## src/rtl/key_sampler_pkg.sv

```systemverilog
// Shared types and parameter helpers for the key sampling front end.
package key_sampler_pkg;

   typedef enum logic [1:0] {
      RELEASED,
      PRESS_WAIT,
      PRESSED,
      RELEASE_WAIT
   } db_state_t;

   function automatic int unsigned cycles_from_ms(input int unsigned clk_hz,
                                                  input int unsigned ms);
      return (clk_hz / 1000) * ms;
   endfunction

   // Bits needed to hold a counter running 0..n-1, never less than one.
   function automatic int unsigned cnt_width(input int unsigned n);
      return (n <= 2) ? 1 : $clog2(n);
   endfunction

endpackage

```

## src/rtl/key_debounce.sv

```systemverilog
// Two-flop synchronizer on the inverted raw key plus a four-state debounce FSM.
module key_debounce
   import key_sampler_pkg::*;
#(
   parameter int unsigned DB_CYCLES = 4
) (
   input  logic clk,
   input  logic rst_n,
   input  logic key_n_i,
   output logic db_level_o
);

   localparam int unsigned DB_W = cnt_width(DB_CYCLES);
   // Entering a wait state already accounts for the first stable cycle,
   // so the wait state exits once the counter reaches DB_CYCLES-2.
   localparam logic [DB_W-1:0] DB_LAST  = DB_W'((DB_CYCLES >= 2) ? DB_CYCLES - 2 : 0);
   localparam logic            DB_BYPASS = (DB_CYCLES == 1);

   logic      sync1_q;
   logic      key_s_q;
   db_state_t state_q, state_d;
   logic [DB_W-1:0] cnt_q, cnt_d;

   always_ff @(posedge clk or negedge rst_n) begin
      if (!rst_n) begin
         sync1_q <= 1'b0;
         key_s_q <= 1'b0;
      end else begin
         sync1_q <= ~key_n_i;
         key_s_q <= sync1_q;
      end
   end

   always_ff @(posedge clk or negedge rst_n) begin
      if (!rst_n) begin
         state_q <= RELEASED;
         cnt_q   <= '0;
      end else begin
         state_q <= state_d;
         cnt_q   <= cnt_d;
      end
   end

   always_comb begin
      state_d = state_q;
      cnt_d   = cnt_q;
      unique case (state_q)
         RELEASED: begin
            if (key_s_q) state_d = DB_BYPASS ? PRESSED : PRESS_WAIT;
         end
         PRESS_WAIT: begin
            if (!key_s_q)               state_d = RELEASED;
            else if (cnt_q == DB_LAST)  state_d = PRESSED;
            else                        cnt_d   = cnt_q + 1'b1;
         end
         PRESSED: begin
            if (!key_s_q) state_d = DB_BYPASS ? RELEASED : RELEASE_WAIT;
         end
         RELEASE_WAIT: begin
            if (key_s_q)                state_d = PRESSED;
            else if (cnt_q == DB_LAST)  state_d = RELEASED;
            else                        cnt_d   = cnt_q + 1'b1;
         end
         default: state_d = RELEASED;
      endcase
      if (state_d != state_q) cnt_d = '0;
   end

   assign db_level_o = (state_q == PRESSED) || (state_q == RELEASE_WAIT);

endmodule

```

## src/rtl/key_bit_sampler.sv

```systemverilog
// Debounced push-button sampled once per period into a serial bit with a valid strobe.
module key_bit_sampler
   import key_sampler_pkg::*;
#(
   parameter int unsigned CLK_HZ      = 50_000_000,
   parameter int unsigned DEBOUNCE_MS = 20,
   parameter int unsigned SAMPLE_HZ   = 1,
   parameter logic        LATCH       = 1'b1
) (
   input  logic clk,
   input  logic rst_n,
   input  logic key_n,
   output logic bit_out,
   output logic bit_valid,
   output logic press_pulse,
   output logic tick_out
);

   localparam int unsigned DB_CYCLES = cycles_from_ms(CLK_HZ, DEBOUNCE_MS);
   localparam int unsigned P         = CLK_HZ / SAMPLE_HZ;
   localparam int unsigned CNT_W     = cnt_width(P);
   localparam logic [CNT_W-1:0] CNT_LAST = CNT_W'(P - 1);
   localparam logic [CNT_W-1:0] CNT_HALF = CNT_W'(P / 2);

   logic             db_level;
   logic             db_prev_q;
   logic [CNT_W-1:0] cnt_q, cnt_d;
   logic             sticky_q, sticky_d;
   logic             bit_q, bit_d;
   logic             valid_q, valid_d;
   logic             pulse_q, pulse_d;
   logic             tick_q, tick_d;
   logic             at_tick;

   key_debounce #(
      .DB_CYCLES (DB_CYCLES)
   ) u_debounce (
      .clk        (clk),
      .rst_n      (rst_n),
      .key_n_i    (key_n),
      .db_level_o (db_level)
   );

   always_comb begin
      at_tick  = (cnt_q == CNT_LAST);
      cnt_d    = at_tick ? '0 : cnt_q + 1'b1;
      bit_d    = bit_q;
      sticky_d = sticky_q;
      valid_d  = at_tick;
      // A press seen on the tick edge itself belongs to the closing period.
      if (at_tick) begin
         bit_d    = LATCH ? (sticky_q | db_level) : db_level;
         sticky_d = 1'b0;
      end else if (db_level) begin
         sticky_d = 1'b1;
      end
      pulse_d = db_level & ~db_prev_q;
      tick_d  = (cnt_q >= CNT_HALF);
   end

   always_ff @(posedge clk or negedge rst_n) begin
      if (!rst_n) begin
         cnt_q     <= '0;
         sticky_q  <= 1'b0;
         bit_q     <= 1'b0;
         valid_q   <= 1'b0;
         pulse_q   <= 1'b0;
         tick_q    <= 1'b0;
         db_prev_q <= 1'b0;
      end else begin
         cnt_q     <= cnt_d;
         sticky_q  <= sticky_d;
         bit_q     <= bit_d;
         valid_q   <= valid_d;
         pulse_q   <= pulse_d;
         tick_q    <= tick_d;
         db_prev_q <= db_level;
      end
   end

   assign bit_out     = bit_q;
   assign bit_valid   = valid_q;
   assign press_pulse = pulse_q;
   assign tick_out    = tick_q;

endmodule

```

## config.mk

```make
export PLATFORM = ihp-sg13g2
export DESIGN_NAME = key_bit_sampler
export DESIGN_NICKNAME = d
export VERILOG_FILES = /design/src/rtl/key_sampler_pkg.sv /design/src/rtl/key_debounce.sv /design/src/rtl/key_bit_sampler.sv
export SDC_FILE = /design/constraint.sdc
export NUM_CORES = 1
export LEC_CHECK = 0
export BUFFER_PORTS_ARGS = -buffer_cell sg13g2_buf_4
export CELL_PAD_IN_SITES_DETAIL_PLACEMENT = 0
export CELL_PAD_IN_SITES_GLOBAL_PLACEMENT = 1
export CORE_ASPECT_RATIO = 2
export CORE_MARGIN = 20
export CORE_UTILIZATION = 45
export DETAILED_ROUTE_END_ITERATION = 8
export GPL_TIMING_DRIVEN = 0
export PLACE_DENSITY = 0.76
export REMOVE_ABC_BUFFERS = 1
export SLEW_MARGIN = 20
export SYNTH_ARGS = -nofsm -noshare
export SYNTH_HDL_FRONTEND = slang
export SYNTH_SLANG_ARGS = --single-unit
```

## constraint.sdc

```tcl
create_clock -name clk -period 1.4 [get_ports clk]
set_input_delay 0 -clock clk [delete_from_list [all_inputs] [get_ports clk]]
set_output_delay 0 -clock clk [all_outputs]
set_load 0.03 [all_outputs]
```

## ihp-sg13g2_excerpts/config.mk

```make
# From ihp-sg13g2/config.mk (excerpt)
# The design's config.mk overrides what is set with ?=.
export DONT_USE_CELLS += \
sg13g2_lgcp_1 \
sg13g2_sighold \
sg13g2_slgcp_1 \
sg13g2_dfrbp_2
export CORE_MARGIN ?= 17.5
export PLACE_DENSITY ?= 0.65
export MIN_ROUTING_LAYER    ?= Metal2
export MAX_ROUTING_LAYER    ?= Metal5
```

## ihp-sg13g2_excerpts/tech.lef

```lef
# From ihp-sg13g2/lef/sg13g2_tech.lef (excerpt)
LAYER Metal2
  TYPE ROUTING ;
  DIRECTION VERTICAL ;
  PITCH 0.48 ;
  WIDTH 0.20 ;
END Metal2
LAYER Metal3
  TYPE ROUTING ;
  DIRECTION HORIZONTAL ;
  PITCH 0.42 ;
  WIDTH 0.20 ;
END Metal3
LAYER Metal4
  TYPE ROUTING ;
  DIRECTION VERTICAL ;
  PITCH 0.48 ;
  WIDTH 0.20 ;
END Metal4
LAYER Metal5
  TYPE ROUTING ;
  DIRECTION HORIZONTAL ;
  PITCH 0.42 ;
  WIDTH 0.20 ;
END Metal5
# From ihp-sg13g2/lef/sg13g2_stdcell.lef (excerpt)
SITE CoreSite
  CLASS CORE ;
  SIZE 0.48 BY 3.78 ;
END CoreSite
```

## ihp-sg13g2_excerpts/setRC.tcl

```tcl
# From ihp-sg13g2/setRC.tcl (excerpt)
# kohm/um and pF/um, for estimates until the routed wires are extracted.
set_layer_rc -layer Metal2 -resistance 2.53519E-03 -capacitance 1.69121E-04
set_layer_rc -layer Metal3 -resistance 1.54329E-03 -capacitance 1.82832E-04
set_layer_rc -layer Metal4 -resistance 6.31424E-04 -capacitance 1.66454E-04
set_layer_rc -layer Metal5 -resistance 6.84051E-04 -capacitance 8.57431E-05
set_wire_rc -signal -resistance 2.07259E-03 -capacitance 1.73072E-04
set_wire_rc -clock -resistance 2.48603E-03 -capacitance 1.44812E-04
```

## ihp-sg13g2_excerpts/cells.lib

```liberty
/* An excerpt, not the whole library; the values are those that the flow read. It holds, for a
   selection of cell families, the type with the most total area after synthesis of run 1. Some
   cells of the worst setup path after layout of run 1 are included. Some of that path's arcs have
   their delay table, with only the index points near the path's slews and loads. Of an arc's
   conditions, only those that set its delay on the path are kept. Everything else is left out. */
/* ihp-sg13g2/lib/sg13g2_stdcell_typ_1p20V_25C.lib */
library (sg13g2_stdcell_typ_1p20V_25C) {
  delay_model : table_lookup;
  capacitive_load_unit (1,pf);
  leakage_power_unit : "1pW";
  time_unit : "1ns";
  voltage_unit : "1V";
  nom_temperature : 25;
  nom_voltage : 1.2;
  operating_conditions (sg13g2_stdcell_typ_1p20V_25C) {
    process : 1;
    temperature : 25;
    voltage : 1.2;
  }
  lu_table_template (TIMING_DELAY_7x7ds1) {
    variable_1 : input_net_transition;
    variable_2 : total_output_net_capacitance;
  }
  cell (sg13g2_dfrbpq_1) {
    area : 48.9888;
    cell_leakage_power : 510.516;
    pin (Q) {
      direction : "output";
      function : "IQ";
      timing () {
        related_pin : "CLK";
        timing_sense : non_unate;
        timing_type : rising_edge;
        cell_rise (TIMING_DELAY_7x7ds1) {
          index_1 ("0.0186, 0.0966, 0.174");
          index_2 ("0.0234, 0.039");
          values ( \
            "0.221556, 0.264872", \
            "0.259702, 0.303134", \
            "0.28525, 0.328671" \
          );
        }
      }
    }
    pin (CLK) {
      direction : "input";
      capacitance : 0.00276968;
    }
    pin (D) {
      direction : "input";
      capacitance : 0.00141962;
    }
    pin (RESET_B) {
      direction : "input";
      capacitance : 0.00508666;
    }
    ff (IQ,IQN) {
      clear : "RESET_B'";
      clocked_on : "CLK";
      next_state : "D";
    }
  }
  cell (sg13g2_mux2_1) {
    area : 18.144;
    pin (X) {
      direction : "output";
      function : "(!S*A0)+(S*A1)";
      timing () {
        related_pin : "S";
        timing_sense : negative_unate;
        timing_type : combinational;
        when : "(A0 * !A1)";
        cell_fall (TIMING_DELAY_7x7ds1) {
          index_1 ("0.0186, 0.0966, 0.174, 0.3294");
          index_2 ("0.001, 0.0234");
          values ( \
            "0.138607, 0.204684", \
            "0.171992, 0.237997", \
            "0.193266, 0.259153", \
            "0.223782, 0.289763" \
          );
        }
      }
    }
    pin (A0) {
      direction : "input";
      capacitance : 0.00278055;
    }
    pin (A1) {
      direction : "input";
      capacitance : 0.00288461;
    }
    pin (S) {
      direction : "input";
      capacitance : 0.00505031;
    }
  }
  cell (sg13g2_nand4_1) {
    area : 10.8864;
    cell_leakage_power : 91.5718;
    pin (Y) {
      direction : "output";
      function : "!(A*B*C*D)";
      timing () {
        related_pin : "D";
        timing_sense : negative_unate;
        timing_type : combinational;
        cell_fall (TIMING_DELAY_7x7ds1) {
          index_1 ("0.0966, 0.174, 0.3294");
          index_2 ("0.001, 0.0234");
          values ( \
            "0.108794, 0.289985", \
            "0.1265, 0.313436", \
            "0.15249, 0.354015" \
          );
        }
      }
    }
    pin (A) {
      direction : "input";
      capacitance : 0.00287103;
    }
    pin (B) {
      direction : "input";
      capacitance : 0.00301034;
    }
    pin (C) {
      direction : "input";
      capacitance : 0.00302907;
    }
    pin (D) {
      direction : "input";
      capacitance : 0.00299934;
    }
  }
  cell (sg13g2_nor2_1) {
    area : 7.2576;
    cell_leakage_power : 82.9235;
    pin (Y) {
      direction : "output";
      function : "!(A+B)";
    }
    pin (A) {
      direction : "input";
      capacitance : 0.00304068;
    }
    pin (B) {
      direction : "input";
      capacitance : 0.00291906;
    }
  }
  cell (sg13g2_nor4_1) {
    area : 10.8864;
    pin (Y) {
      direction : "output";
      function : "!(A+B+C+D)";
      timing () {
        related_pin : "C";
        timing_sense : negative_unate;
        timing_type : combinational;
        cell_rise (TIMING_DELAY_7x7ds1) {
          index_1 ("0.0186, 0.0966, 0.174");
          index_2 ("0.001, 0.0234");
          values ( \
            "0.0976314, 0.364548", \
            "0.121566, 0.390387", \
            "0.138547, 0.414868" \
          );
        }
      }
    }
    pin (A) {
      direction : "input";
      capacitance : 0.00298675;
    }
    pin (B) {
      direction : "input";
      capacitance : 0.003003;
    }
    pin (C) {
      direction : "input";
      capacitance : 0.00297233;
    }
    pin (D) {
      direction : "input";
      capacitance : 0.00283259;
    }
  }
  cell (sg13g2_nor4_2) {
    area : 21.7728;
    pin (Y) {
      direction : "output";
      function : "!(A+B+C+D)";
      timing () {
        related_pin : "C";
        timing_sense : negative_unate;
        timing_type : combinational;
        cell_rise (TIMING_DELAY_7x7ds1) {
          index_1 ("0.0186, 0.0966");
          index_2 ("0.001, 0.0468, 0.078");
          values ( \
            "0.0914896, 0.366506, 0.550948", \
            "0.115165, 0.392629, 0.577629" \
          );
        }
      }
    }
    pin (A) {
      direction : "input";
      capacitance : 0.00575888;
    }
    pin (B) {
      direction : "input";
      capacitance : 0.00571716;
    }
    pin (C) {
      direction : "input";
      capacitance : 0.00567206;
    }
    pin (D) {
      direction : "input";
      capacitance : 0.00553397;
    }
  }
  cell (sg13g2_or3_2) {
    area : 14.5152;
    pin (X) {
      direction : "output";
      function : "(A+B+C)";
      timing () {
        related_pin : "C";
        timing_sense : positive_unate;
        timing_type : combinational;
        cell_fall (TIMING_DELAY_7x7ds1) {
          index_1 ("0.0966, 0.174, 0.3294");
          index_2 ("0.001, 0.0468, 0.078");
          values ( \
            "0.176926, 0.267841, 0.309214", \
            "0.204113, 0.29589, 0.336976", \
            "0.248011, 0.342316, 0.383738" \
          );
        }
      }
    }
    pin (A) {
      direction : "input";
      capacitance : 0.00258569;
    }
    pin (B) {
      direction : "input";
      capacitance : 0.00252154;
    }
    pin (C) {
      direction : "input";
      capacitance : 0.00239671;
    }
  }
  cell (sg13g2_xor2_1) {
    area : 14.5152;
    cell_leakage_power : 184.817;
    pin (X) {
      direction : "output";
      function : "(A^B)";
    }
    pin (A) {
      direction : "input";
      capacitance : 0.00574527;
    }
    pin (B) {
      direction : "input";
      capacitance : 0.00513561;
    }
  }
}
```

=== After elaboration in Yosys (flattened, before gate mapping) ===
Index checks and enable logic that the tools add are counted.

* Add/subtract/negate cells: 2
* Magnitude comparators: 1
* Eq/ne operators: 8
* Muxes and demuxes: 15
* Bitwise logic cells: 4
* Reductions and logical operators: 5

{| class="wikitable"
|+ Operator list
! kind !! number
|-
| $mux 20 || 4
|-
| $pmux 20 s2 || 1
|-
| $add 26x1->26 const B || 1
|-
| $eq 26x26->1 const B || 1
|-
| $ge 26x25->1 const B || 1
|-
| $mux 26 || 1
|-
| $add 20x1->20 const B || 1
|-
| $eq 20x20->1 const B || 1
|-
| $mux 2 || 6
|-
| $pmux 2 s4 || 1
|-
| $eq 2x2->1 const B || 2
|-
| $ne 3x1->1 const B || 1
|-
| $ne 3x3->1 const B || 1
|-
| $reduce_and 3->1 || 1
|-
| $reduce_bool 3->1 || 1
|-
| $eq 2x1->1 const B || 1
|-
| $logic_not 2->1 || 1
|-
| $mux 1 || 2
|-
| $ne 2x2->1 || 1
|-
| $not 1->1 || 2
|-
| $reduce_bool 2->1 || 1
|-
| $and 1x1->1 || 1
|-
| $logic_or 1x1->1 || 1
|-
| $or 1x1->1 || 1
|}

* Flip-flop bits (word level): 56
* Input port bits: 3
* Word-level logic and storage cells: 46

=== Depth between registers and ports, before layout ===
Gate-level depths: netlist of run 1.

* Depth in word-level cells: 7
* Mapped depth: 7
* Mapped depth without buffers: 5

=== Hierarchy ===
Synthesis of run 1 repeated with hierarchy kept, for this count alone.

* Cell total of the unflattened synthesis: 296
* Area, all modules: 5154.5 um^2

{| class="wikitable"
|+ Modules (own cells, without submodules)
! module !! times used !! cells an instance !! area an instance (um^2)
|-
| key_bit_sampler || 1 || 154 || 2870.4
|-
| key_debounce || 1 || 142 || 2284.1
|}

=== Least setup slack after synthesis of run 1 ===
No wires, ideal clock.

* Path kind: reg-to-reg
* Start: reg u_debounce.cnt_q[2]
* End: reg u_debounce.cnt_q[17]
* Arrival: 1.137 ns
* Setup slack: 0.125 ns
* Cell stages (with the launch flop): 6
* Clock period less this slack: 1.275 ns
* Cell sequence: dfrbpq_1 > nand4_1 > or3_2 > nor4_1 > mux2_1 > nor4_1

* Word-level cells in the longest chain between the ends: 7
* Elaborated cells on any way between the ends: 17
* Classes of those cells: add/sub: 1; eq/ne: 4; mux: 10; reduce/logical: 2

{| class="wikitable"
|+ Ends and longest elaborated chain
! what !! line !! text
|-
| from (decl) || key_debounce.sv:22 || <nowiki>logic [DB_W-1:0] cnt_q, cnt_d;</nowiki>
|-
| from (signal assigned) || key_debounce.sv:40 || <nowiki>cnt_q <= cnt_d;</nowiki>
|-
| parallel branches: the longest is 7 deep, another holds $add 20x1->20 || n/a ||
|}

Parallel ways; which one is timed is not known. The select of a mux whose other input is x is not followed.
A chain may end at the register's enable or synchronous reset.

=== Worst setup path in the final report of run 1 ===
* Start: reg u_debounce.cnt_q[7]
* End: reg u_debounce.cnt_q[17]

Same word-level chain as after synthesis.

=== Cells and area after synthesis of run 1, for the excerpt's cell types ===
{| class="wikitable"
|+ Cells by type
! cell type !! number !! total area (um^2)
|-
| dfrbpq_1 || 56 || 2743.4
|-
| nand4_1 || 28 || 304.8
|-
| xor2_1 || 16 || 232.2
|-
| nor2_1 || 24 || 174.2
|-
| nor4_1 || 6 || 65.3
|-
| mux2_1 || 3 || 54.4
|-
| nor4_2 || 1 || 21.8
|-
| or3_2 || 1 || 14.5
|-
| other types (23) || 153 || 1484.1
|-
| all cells || 288 || 5094.8
|}

=== Slew, load and delay along the final worst setup path of run 1 ===
Extracted parasitics: loads include the wires, and delays are computed at the effective capacitance, not at the whole load.

* Path kind: reg-to-reg
* Clock arrival at the launching flip-flop: 0.1752 ns

{| class="wikitable"
|+ Arc by arc
! cell type !! pins !! edge in and out !! input wire delay (ns) !! input slew (ns) !! fanout !! output load (pF) !! cell delay (ns)
|-
| dfrbpq_1 || CLK -> Q || rise -> rise || 0.0000 || 0.0315 || 7 || 0.0310 || 0.2487
|-
| nand4_1 || D -> Y || rise -> fall || 0.0007 || 0.1314 || 2 || 0.0122 || 0.2081
|-
| or3_2 || C -> X || fall -> fall || 0.0002 || 0.1690 || 3 || 0.0160 || 0.2324
|-
| nor4_2 || C -> Y || fall -> rise || 0.0002 || 0.0610 || 1 || 0.0101 || 0.1593
|-
| mux2_1 || S -> X || rise -> fall || 0.0002 || 0.1522 || 1 || 0.0044 || 0.1974
|-
| nor4_1 || C -> Y || fall -> rise || 0.0000 || 0.0387 || 1 || 0.0039 || 0.1389
|}

* Arrival: 1.3611 ns
* Required time: 1.4295 ns
* Setup slack: 0.0684 ns

==> results of run 1 <==
timing repair:
item,CTS,global route
endpoints found under the hold margin,1,0
pin swaps,6,3
cloned,0,0
gates resized for setup,13,7
hold buffers,1,0
setup buffers,7,6
setup endpoints to repair,27,16
routing by layer:
layer	vias up	global-route usage [%]
Metal1	1160	-
Metal2	1064	17.9
Metal3	59	6.81
Metal4	0	0.441
Metal5	-	0
worst min path at each step:
stage / slack (ns) / cells after the start / to
6_report: 0.14 / 2 / u_debounce.state_q[1]
5_1_grt: 0.17 / 2 / u_debounce.state_q[1]
4_1_cts: 0.15 / 2 / u_debounce.state_q[1]
3_5_place_dp: 0.12 / 2 / u_debounce.sync1_q
3_3_place_gp: 0.12 / 2 / u_debounce.sync1_q
2_1_floorplan: 0.05 / 1 / u_debounce.sync1_q
logic make-up (layout without fill, tap and decap cells):
group | count (synthesis) | count (layout) | synth area share, %
compound gates | 41 | 41 | 7.98
xor+xnor | 30 | 30 | 8.55
buf+inv | 20 | 62 | 2.60
flops | 56 | 56 | 53.8
mux | 3 | 3 | 1.07
simple gates | 138 | 138 | 26.0
placed cells by master, fill, tap and decap left out, types with 10 or more instances in the layout:
cell and n:
dfrbpq_1 56, nand4_1 28, nor2_1 24, buf_1 24, nand2_1 20, nand3_1 19, a21oi_1 17, xor2_1 16
xnor2_1 14, o21ai_1 14, buf_4 12, inv_1 10
metrics by stage:
stage,utilization (%),worst slack [ns]
after floorplan,-,0.110
after global placement,46.2,-0.321
after detailed placement,47.8,-0.253
after CTS,50.7,0.00882
after global routing,51.4,-0.0117
final,51.4,0.0684
registers in the layout, summed over array words and instances (netlist names):
name / cells
u_debounce.state_q: 2
u_debounce.cnt_q: 20
bit_out: 1
db_prev_q: 1
bit_valid: 1
cnt_q: 26
press_pulse: 1
u_debounce.key_s_q: 1
u_debounce.sync1_q: 1
sticky_q: 1
tick_out: 1
cell type report:
| type | count | area, um2 | area share (%) |
|---|---|---|---|
| Sequential cell | 56 | 2740 | 48.3 |
| Multi-Input combinational cell | 212 | 2250 | 39.6 |
| Timing Repair Buffer | 43 | 419 | 7.38 |
| Clock buffer | 9 | 212 | 3.74 |
| Inverter | 10 | 54.4 | 0.958 |
power groups by stage:
stage | Clock (mW) | Sequential [mW] | Combinational, mW
floorplan | 0 | 2.19 | 0.0236
global placement | 0 | 2.19 | 0.0566
detailed placement | 0 | 2.19 | 0.0757
CTS | 0.860 | 2.17 | 0.0812
global route | 0.911 | 2.16 | 0.0911
finish | 0.845 | 2.17 | 0.0819
worst register-to-register path, stage by stage (launching register included):
cell and delay (ns):
dfrbpq_1 0.25, nand4_1 0.21, or3_2 0.23, nor4_2 0.16, mux2_1 0.20, nor4_1 0.14
==> out/qor.txt, run 1 <==
TAP cells: 0
Pre-Repair DR Iteration Count: 4
CP Depth: 5
Final setup fails: 0
Pwr Total: 3.09 mW
Number of global-route vias before repair: 2226
Area grow syn2layout: 11.5%
Post-route DRC: 0
Clock buffer depth: 2
Gr ovfl total: 0
Max-fanout violation count: 0
FMAX: 751 MHz
Biggest area consumer among synthesized cells: dfrbpq_1
Post-route non-filler standard cell count: 330
Clock Pin Slew Worst Setup and Hold Paths: 0.03 ns
R2R Setup Slk: 0.07 ns
Routability Congestion: 0.468
Worst VDD drop: 0.00739 V
Placed insts: 308
Vias per cell: 6.92
Worst setup path startpoint: u_debounce.cnt_q[7]
Core Region: 11000 um2
Worst r2r src: u_debounce.cnt_q[7]
Share of layout cells above drive strength 1: 11.5%
Clock Sink Count: 56
Post-Route WL: 8900 um
Ys Warns: 1
Crit path largest cell delay: 0.25 ns
Syn Std Cell Area: 5090 um2
Post-layout nets: 335
CP max stage cell: dfrbpq_1
Leak: 360 nW
CP delay by family, top: simple AND/OR/NAND/NOR gates
Inserted Diodes: 0
Overall die height: 190 um
CP endpoint kind: flop
Most frequent cells after synthesis: dfrbpq_1 (56), nand4_1 (28), nor2_1 (24), nand2_1 (21), nand3_1 (19)
Post-route ant nets: 0
Int Power: 2.66 mW
Top cells by area, synth: dfrbpq_1 (54%), nand4_1 (6.0%), xor2_1 (4.6%)
Status: completed
Worst clock skew: 0.00346 ns
Fin crit period: 1.33 ns
CP endpoint: u_debounce.cnt_q[17]
Max layer used: Metal4
Die Wd: 115 um
R2R cell count: 5
Post-Synthesis Cells: 288
CTS HTree Levels: 3
CP arrival: 1.36 ns
Final hold vios: 0
Worst-Skew Late Latency: 0.18 ns
Sw frac: 14.1%
Ys flop type: dfrbpq_1
Clk pwr share: 27.3%
DP HPWL: 6420 um
Die ar.: 22000 um2
Slew HR: 88.7%
Iteration-0 DRC Markers: 101
Seq pwr share: 70.0%
Fin crit share: 95.1%
Required @ worst endpoint: 1.43 ns
I/O pin total: 7
Worst-Margin Slew: 0.284 ns
Max cap viols: 0
Largest net degree at the start of global routing: 9
Max-slew violation count: 0
DR WL/cell: 27.0 um
Synth Register Bits: 56
Combinational Power Share: 2.6%
Root Buffer: buf_8
Num CTS Buffers: 9
GRT Overall Usage: 5.86%
Initial core utilization: 46.2%
Metal2 wire length: 5480 um
Routed length on Metal4: 449 um
CP max FO: 7
Design area: 5680 um2
Startpoint types: flop
Setup Crit Path Kind: reg -> reg
Vias: 2283
Top cell type's share of synthesized area: 53.8%
Mapped Avg Cell Area: 17.7 um2
Metal3 wire length: 2970 um
Hold Worst Slack: 0.145 ns
DP Area: 5280 um2
Most common cell in the synthesized netlist: dfrbpq_1
Initial antenna violation count: 0
Total power divided by cell area: 545 nW/um2
Post-synthesis sequential area ratio: 53.8%
FP Rows: 39
Fillcell total: 635
TNS Setup: 0 ns
Synth unique cells: 31
HP Class: in -> async
First-pass GRT wire length: 14200 um
End of the worst register-to-register path: u_debounce.cnt_q[17]
NetSw: 0.435 mW
IO Port Bufs: 6
Crit path buffers/inverters: 0
CTS tree: done
Crit-path cells: nand4_1 > or3_2 > nor4_2 > mux2_1 > nor4_1
(Power assumes the default switching activity.)
==> inputs of run 2 (changes only) <==
--- a/config.mk
+++ b/config.mk
@@ -6,7 +6,7 @@
 export NUM_CORES = 1
 export LEC_CHECK = 0
 export BUFFER_PORTS_ARGS = -buffer_cell sg13g2_buf_4
-export CELL_PAD_IN_SITES_DETAIL_PLACEMENT = 0
+export CELL_PAD_IN_SITES_DETAIL_PLACEMENT = 1
 export CELL_PAD_IN_SITES_GLOBAL_PLACEMENT = 1
 export CORE_ASPECT_RATIO = 2
 export CORE_MARGIN = 20
==> out/qor.txt, run 2 (synthesized netlist as in run 1, its figures left out) <==
Initial antenna violation count: 0
R2R Setup Slk: 0.06 ns
R2R cell count: 6
Pre-CTS setup slack: -0.284 ns
Die Wd: 115 um
FP Rows: 39
Final setup fails: 0
Worst r2r src: u_debounce.cnt_q[2]
Vias: 2330
HP Class: in -> async
Post-Route WL: 9570 um
Max-fanout violation count: 0
DP Area: 5280 um2
CTS HTree Levels: 3
End of the worst register-to-register path: u_debounce.cnt_q[17]
Setup Crit Path Kind: reg -> reg
Total power divided by cell area: 539 nW/um2
CP arrival: 1.37 ns
Worst-Skew Late Latency: 0.18 ns
Vias per cell: 6.91
Slew HR: 89.0%
CP max FO: 7
CP endpoint kind: flop
Worst clock skew: 0.00338 ns
Clock Pin Slew Worst Setup and Hold Paths: 0.03 ns
CP max stage cell: dfrbpq_1
Post-route ant nets: 0
Iteration-0 DRC Markers: 123
Share of layout cells above drive strength 1: 12.2%
TNS Setup: 0 ns
Fillcell total: 736
Max reg flops: 26
Regs by FF count: cnt_q (26), u_debounce.cnt_q (20), u_debounce.state_q (2)
Post-route DRC: 0
Worst-Margin Slew: 0.275 ns
Max-slew violation count: 0
Routability Congestion: 0.468
Startpoint types: flop
Gr ovfl total: 0
I/O pin total: 7
Crit-path cells: nand4_1 > buf_4 > or3_2 > nor4_2 > mux2_1 > nor4_1
Design area: 5740 um2
Pre-Repair DR Iteration Count: 4
CTS tree: done
Core Region: 11000 um2
Largest net degree at the start of global routing: 9
Root Buffer: buf_8
Fin crit share: 96.0%
Fin crit period: 1.34 ns
Post-layout nets: 342
Overall die height: 190 um
Final WS setup: 0.0558 ns
Max cap viols: 0
Placed insts: 308
First-pass GRT wire length: 15200 um
Clock Sink Count: 56
Status: completed
IO Port Bufs: 6
Required @ worst endpoint: 1.43 ns
DP HPWL: 7010 um
GRT Overall Usage: 6.23%
Die ar.: 22000 um2
Leading cell type in the layout, fill and taps excluded: dfrbpq_1
Clock buffer depth: 2
FMAX: 744 MHz
Worst VDD drop: 0.00378 V
Inserted Diodes: 0
Post-route non-filler standard cell count: 337
Num CTS Buffers: 9
Crit path largest cell delay: 0.26 ns
Area grow syn2layout: 12.7%
Most frequent cells in the layout: dfrbpq_1 (56), buf_1 (29), nand4_1 (28)
Initial core utilization: 46.2%
Number of global-route vias before repair: 2284
TAP cells: 0
DR WL/cell: 28.4 um
Leak: 325 nW
Final hold vios: 0
RSZ-0062 raised after global routing: no
Biggest register: cnt_q
run 2: cell count changes in the layout (fill, tap and decap cells not counted), sizes merged:
cell and delta:
buf +7
run 2: worst max-delay path by stage:
stage                                from                    to  slack, ns  cells after the start
floorplan           u_debounce.state_q[1]  u_debounce.cnt_q[17]       0.11                      5
global placement    u_debounce.state_q[1]  u_debounce.cnt_q[17]      -0.32                      5
detailed placement  u_debounce.state_q[0]  u_debounce.cnt_q[19]      -0.28                      7
CTS                 u_debounce.state_q[1]  u_debounce.cnt_q[17]      0.004                      6
global route          u_debounce.cnt_q[1]  u_debounce.cnt_q[19]      0.002                      7
finish                u_debounce.cnt_q[2]  u_debounce.cnt_q[17]       0.06                      6
run 2: per-layer routing:
layer,vias up,GRT usage (%),wire length [um]
Metal1,1171,-,-
Metal2,1114,19.4,5960
Metal3,45,7.28,3300
Metal4,0,0,308
Metal5,-,0,0
run 2: timing repair:
action                                  4_1_cts  5_1_grt
pin swaps                                     6        3
hold buffers                                  1        0
resized for setup                            13        9
cloned                                        0        0
setup buffers                                 7       13
endpoints found under the hold margin         1        0
endpoints found under the setup margin       29       19
run 2: through the flow:
step                      hold slack, ns  power, mW  util (%)
after detailed placement           0.125       2.26      47.8
after global placement             0.122       2.25      46.2
final                              0.172       3.09      52.0
after global routing               0.170       3.17      52.0
after CTS                          0.168       3.11      50.8
after floorplan                   0.0508       2.21         -
run 2: where the power goes:
| group | switching (mW) | internal (mW) | total (mW) |
|---|---|---|---|
| combinational | 0.0579 | 0.0256 | 0.0836 |
| sequential | 0.00730 | 2.16 | 2.17 |
| clock | 0.371 | 0.473 | 0.845 |
| total | 0.437 | 2.66 | 3.09 |
run 2: area by class of cell:
| cell class | count | area (um2) | area share [%] |
|---|---|---|---|
| inverters | 10 | 54.4 | 0.948 |
| multi-input cells | 212 | 2260 | 39.3 |
| repair buffers | 50 | 479 | 8.34 |
| clock buffers | 9 | 212 | 3.70 |
| flip-flops and latches | 56 | 2740 | 47.8 |
run 2: worst max-delay path, delay by kind of cell, from the launching register on:
family / cells / cell delay [ns]
simple gates: 4 / 0.63
buf+inv: 1 / 0.12
flops: 1 / 0.26
mux: 1 / 0.19
==> inputs of run 3 (changes only) <==
--- a/config.mk
+++ b/config.mk
@@ -13,7 +13,7 @@
 export CORE_UTILIZATION = 45
 export DETAILED_ROUTE_END_ITERATION = 8
 export GPL_TIMING_DRIVEN = 0
-export PLACE_DENSITY = 0.76
+export PLACE_DENSITY = 0.87
 export REMOVE_ABC_BUFFERS = 1
 export SLEW_MARGIN = 20
 export SYNTH_ARGS = -nofsm -noshare
==> constraint.sdc (replaced) <==
create_clock -name clk -period 1.1 [get_ports clk]
set_input_delay 0 -clock clk [delete_from_list [all_inputs] [get_ports clk]]
set_output_delay 0 -clock clk [all_outputs]
set_load 0.03 [all_outputs]
==> out/qor.txt, run 3 (synthesized netlist as in run 1, its figures left out) <==
Seq pwr share: 69.2%
Final hold vios: 0
HP Class: in -> async
Biggest register: cnt_q
GRT Overall Usage: 7.13%
Setup Crit Path Kind: reg -> reg
Share of layout cells above drive strength 1: 31.3%
Clk pwr share: 27.4%
CP arrival: 1.36 ns
I/O pin total: 7
Final WS setup: -0.195 ns
Sw frac: 14.6%
Vias per cell: 6.92
Required @ worst endpoint: 1.16 ns
Number of global-route vias before repair: 2505
TNS Setup: -4.11 ns
Slew HR: 89.0%
Max reg flops: 26
DP HPWL: 6770 um
Pre-Repair DR Iteration Count: 4
Largest net degree at the start of global routing: 9
Leak: 288 nW
Overall die height: 190 um
Post-route ant nets: 0
Die ar.: 22000 um2
Routability Congestion: 0.470
CP max stage cell: dfrbpq_1
Worst-Skew Late Latency: 0.18 ns
Inserted Diodes: 0
IO Port Bufs: 6
Worst VDD drop: 0.00799 V
Routing usage on Metal2: 22.7%
Clock buffer depth: 2
Gr ovfl total: 0
Global route hottest layer: Metal2
GR Util Metal3: 7.50%
Area grow syn2layout: 27.7%
TAP cells: 0
Post-route DRC: 0
NetSw: 0.583 mW
CP max FO: 5
Max-slew violation count: 0
Regs by FF count: cnt_q (26), u_debounce.cnt_q (20), u_debounce.state_q (2)
Fin crit share: 118%
Failing checks: setup timing
Initial antenna violation count: 0
Die Wd: 115 um
RSZ-0062 raised after global routing: yes
Initial core utilization: 46.2%
Clock Sink Count: 56
CTS tree: done
Post-layout nets: 376
Total power divided by cell area: 614 nW/um2
Vias: 2566
Max-fanout violation count: 0
Fin crit period: 1.30 ns
Clock Pin Slew Worst Setup and Hold Paths: 0.03 ns
Combinational Power Share: 3.4%
CP endpoint kind: flop
Hold Worst Slack: 0.166 ns
Worst clock skew: 0.00532 ns
Final setup fails: 38
Worst-Margin Slew: 0.276 ns
Int Power: 3.41 mW
Post-Route WL: 11500 um
FMAX: 772 MHz
Most frequent cells in the layout: buf_1 (44), dfrbpq_1 (29), nand4_1 (28), buf_8 (28), dfrbpq_2 (27)
Core Region: 11000 um2
Crit path largest cell delay: 0.22 ns
Root Buffer: buf_8
FP Rows: 39
Iteration-0 DRC Markers: 150
Fillcell total: 701
Status: finished with violations
Num CTS Buffers: 9
DR WL/cell: 30.9 um
Leading cell type in the layout, fill and taps excluded: buf_1
Metal4 usage: 0.706%
Startpoint types: flop
Crit-path cells: nor2_1 > nand4_1 > nor4_2 > buf_4 > buf_8 > buf_1 > o21ai_1 > a21o_1
First-pass GRT wire length: 17300 um
CTS HTree Levels: 3
Max cap viols: 0
[run 3: changes by cell type in the layout (fill, tap and decap cells not counted), moves of 3 or more]
cell	previous run	this run
a21oi_1	16	5
a21oi_2	1	12
buf_1	29	44
buf_2	7	10
buf_4	13	9
buf_8	9	28
dfrbpq_1	56	29
dfrbpq_2	0	27
nor2_1	24	18
nor2_2	1	7
nor2b_1	7	3
nor2b_2	0	4
nor4_1	5	2
nor4_2	2	5
[run 3: final cells by class]
cell class                      instances  area, um2  area share [%]
Sequential cell                        56       2790            42.9
Multi-Input combinational cell        212       2400            36.8
Timing Repair Buffer                   84       1050            16.1
Clock buffer                            9        212            3.26
Inverter                               10       56.2           0.864
[run 3: path summary, 6_finish.rpt]
kind	from	to	slack (ns)	cells after the start
worst min-delay path	rst_n	u_debounce.cnt_q[5]	0.17	2
worst max register to register	u_debounce.cnt_q[13]	u_debounce.cnt_q[3]	-0.20	8
min in group clk	u_debounce.sync1_q	u_debounce.key_s_q	0.19	0
max in group asynchronous	rst_n	u_debounce.cnt_q[3]	0.35	4
worst max-delay path	u_debounce.cnt_q[13]	u_debounce.cnt_q[3]	-0.20	8
worst min register to register	u_debounce.sync1_q	u_debounce.key_s_q	0.19	0
[run 3: power by group through the flow]
stage          Clock, mW  Combinational (mW)  Sequential (mW)
6_report            1.09               0.135             2.76
5_1_grt             1.17               0.145             2.76
4_1_cts             1.10               0.127             2.76
3_5_place_dp           0              0.0963             2.78
3_3_place_gp           0              0.0698             2.79
2_1_floorplan          0              0.0300             2.78
[run 3: metrics by stage]
step | instances | cell area [um2] | worst slack (ns) | total power, mW | util, %
finish | 371 | 6510 | -0.195 | 3.99 | 58.9
global route | 371 | 6510 | -0.268 | 4.08 | 58.9
CTS | 363 | 6270 | -0.109 | 3.99 | 56.8
detailed placement | 308 | 5280 | -0.571 | 2.88 | 47.8
global placement | 284 | 5100 | -0.587 | 2.85 | 46.2
floorplan | 278 | 5020 | -0.190 | 2.81 | -
[run 3: routing by layer]
| metal | up-vias | wire length, um |
|---|---|---|
| Metal5 | - | 0 |
| Metal1 | 1237 | - |
| Metal3 | 83 | 3620 |
| Metal2 | 1246 | 7110 |
| Metal4 | 0 | 728 |
[run 3: worst max-delay path: cells and delay by family, from the launching register on]
family | cells | cell delay [ns]
AO/OA/AOI/OAI | 2 | 0.17
buffers and inverters | 3 | 0.32
AND/OR/NAND/NOR | 3 | 0.47
flip-flops | 1 | 0.22
[run 3: repair_timing]
| item | 4_1_cts | 5_1_grt |
|---|---|---|
| setup buffers | 50 | 13 |
| pin swaps | 38 | 23 |
| setup endpoints to repair | 44 | 40 |
| resized for setup | 84 | 30 |
| endpoints found under the hold margin | 1 | 0 |
| hold buffers | 1 | 0 |
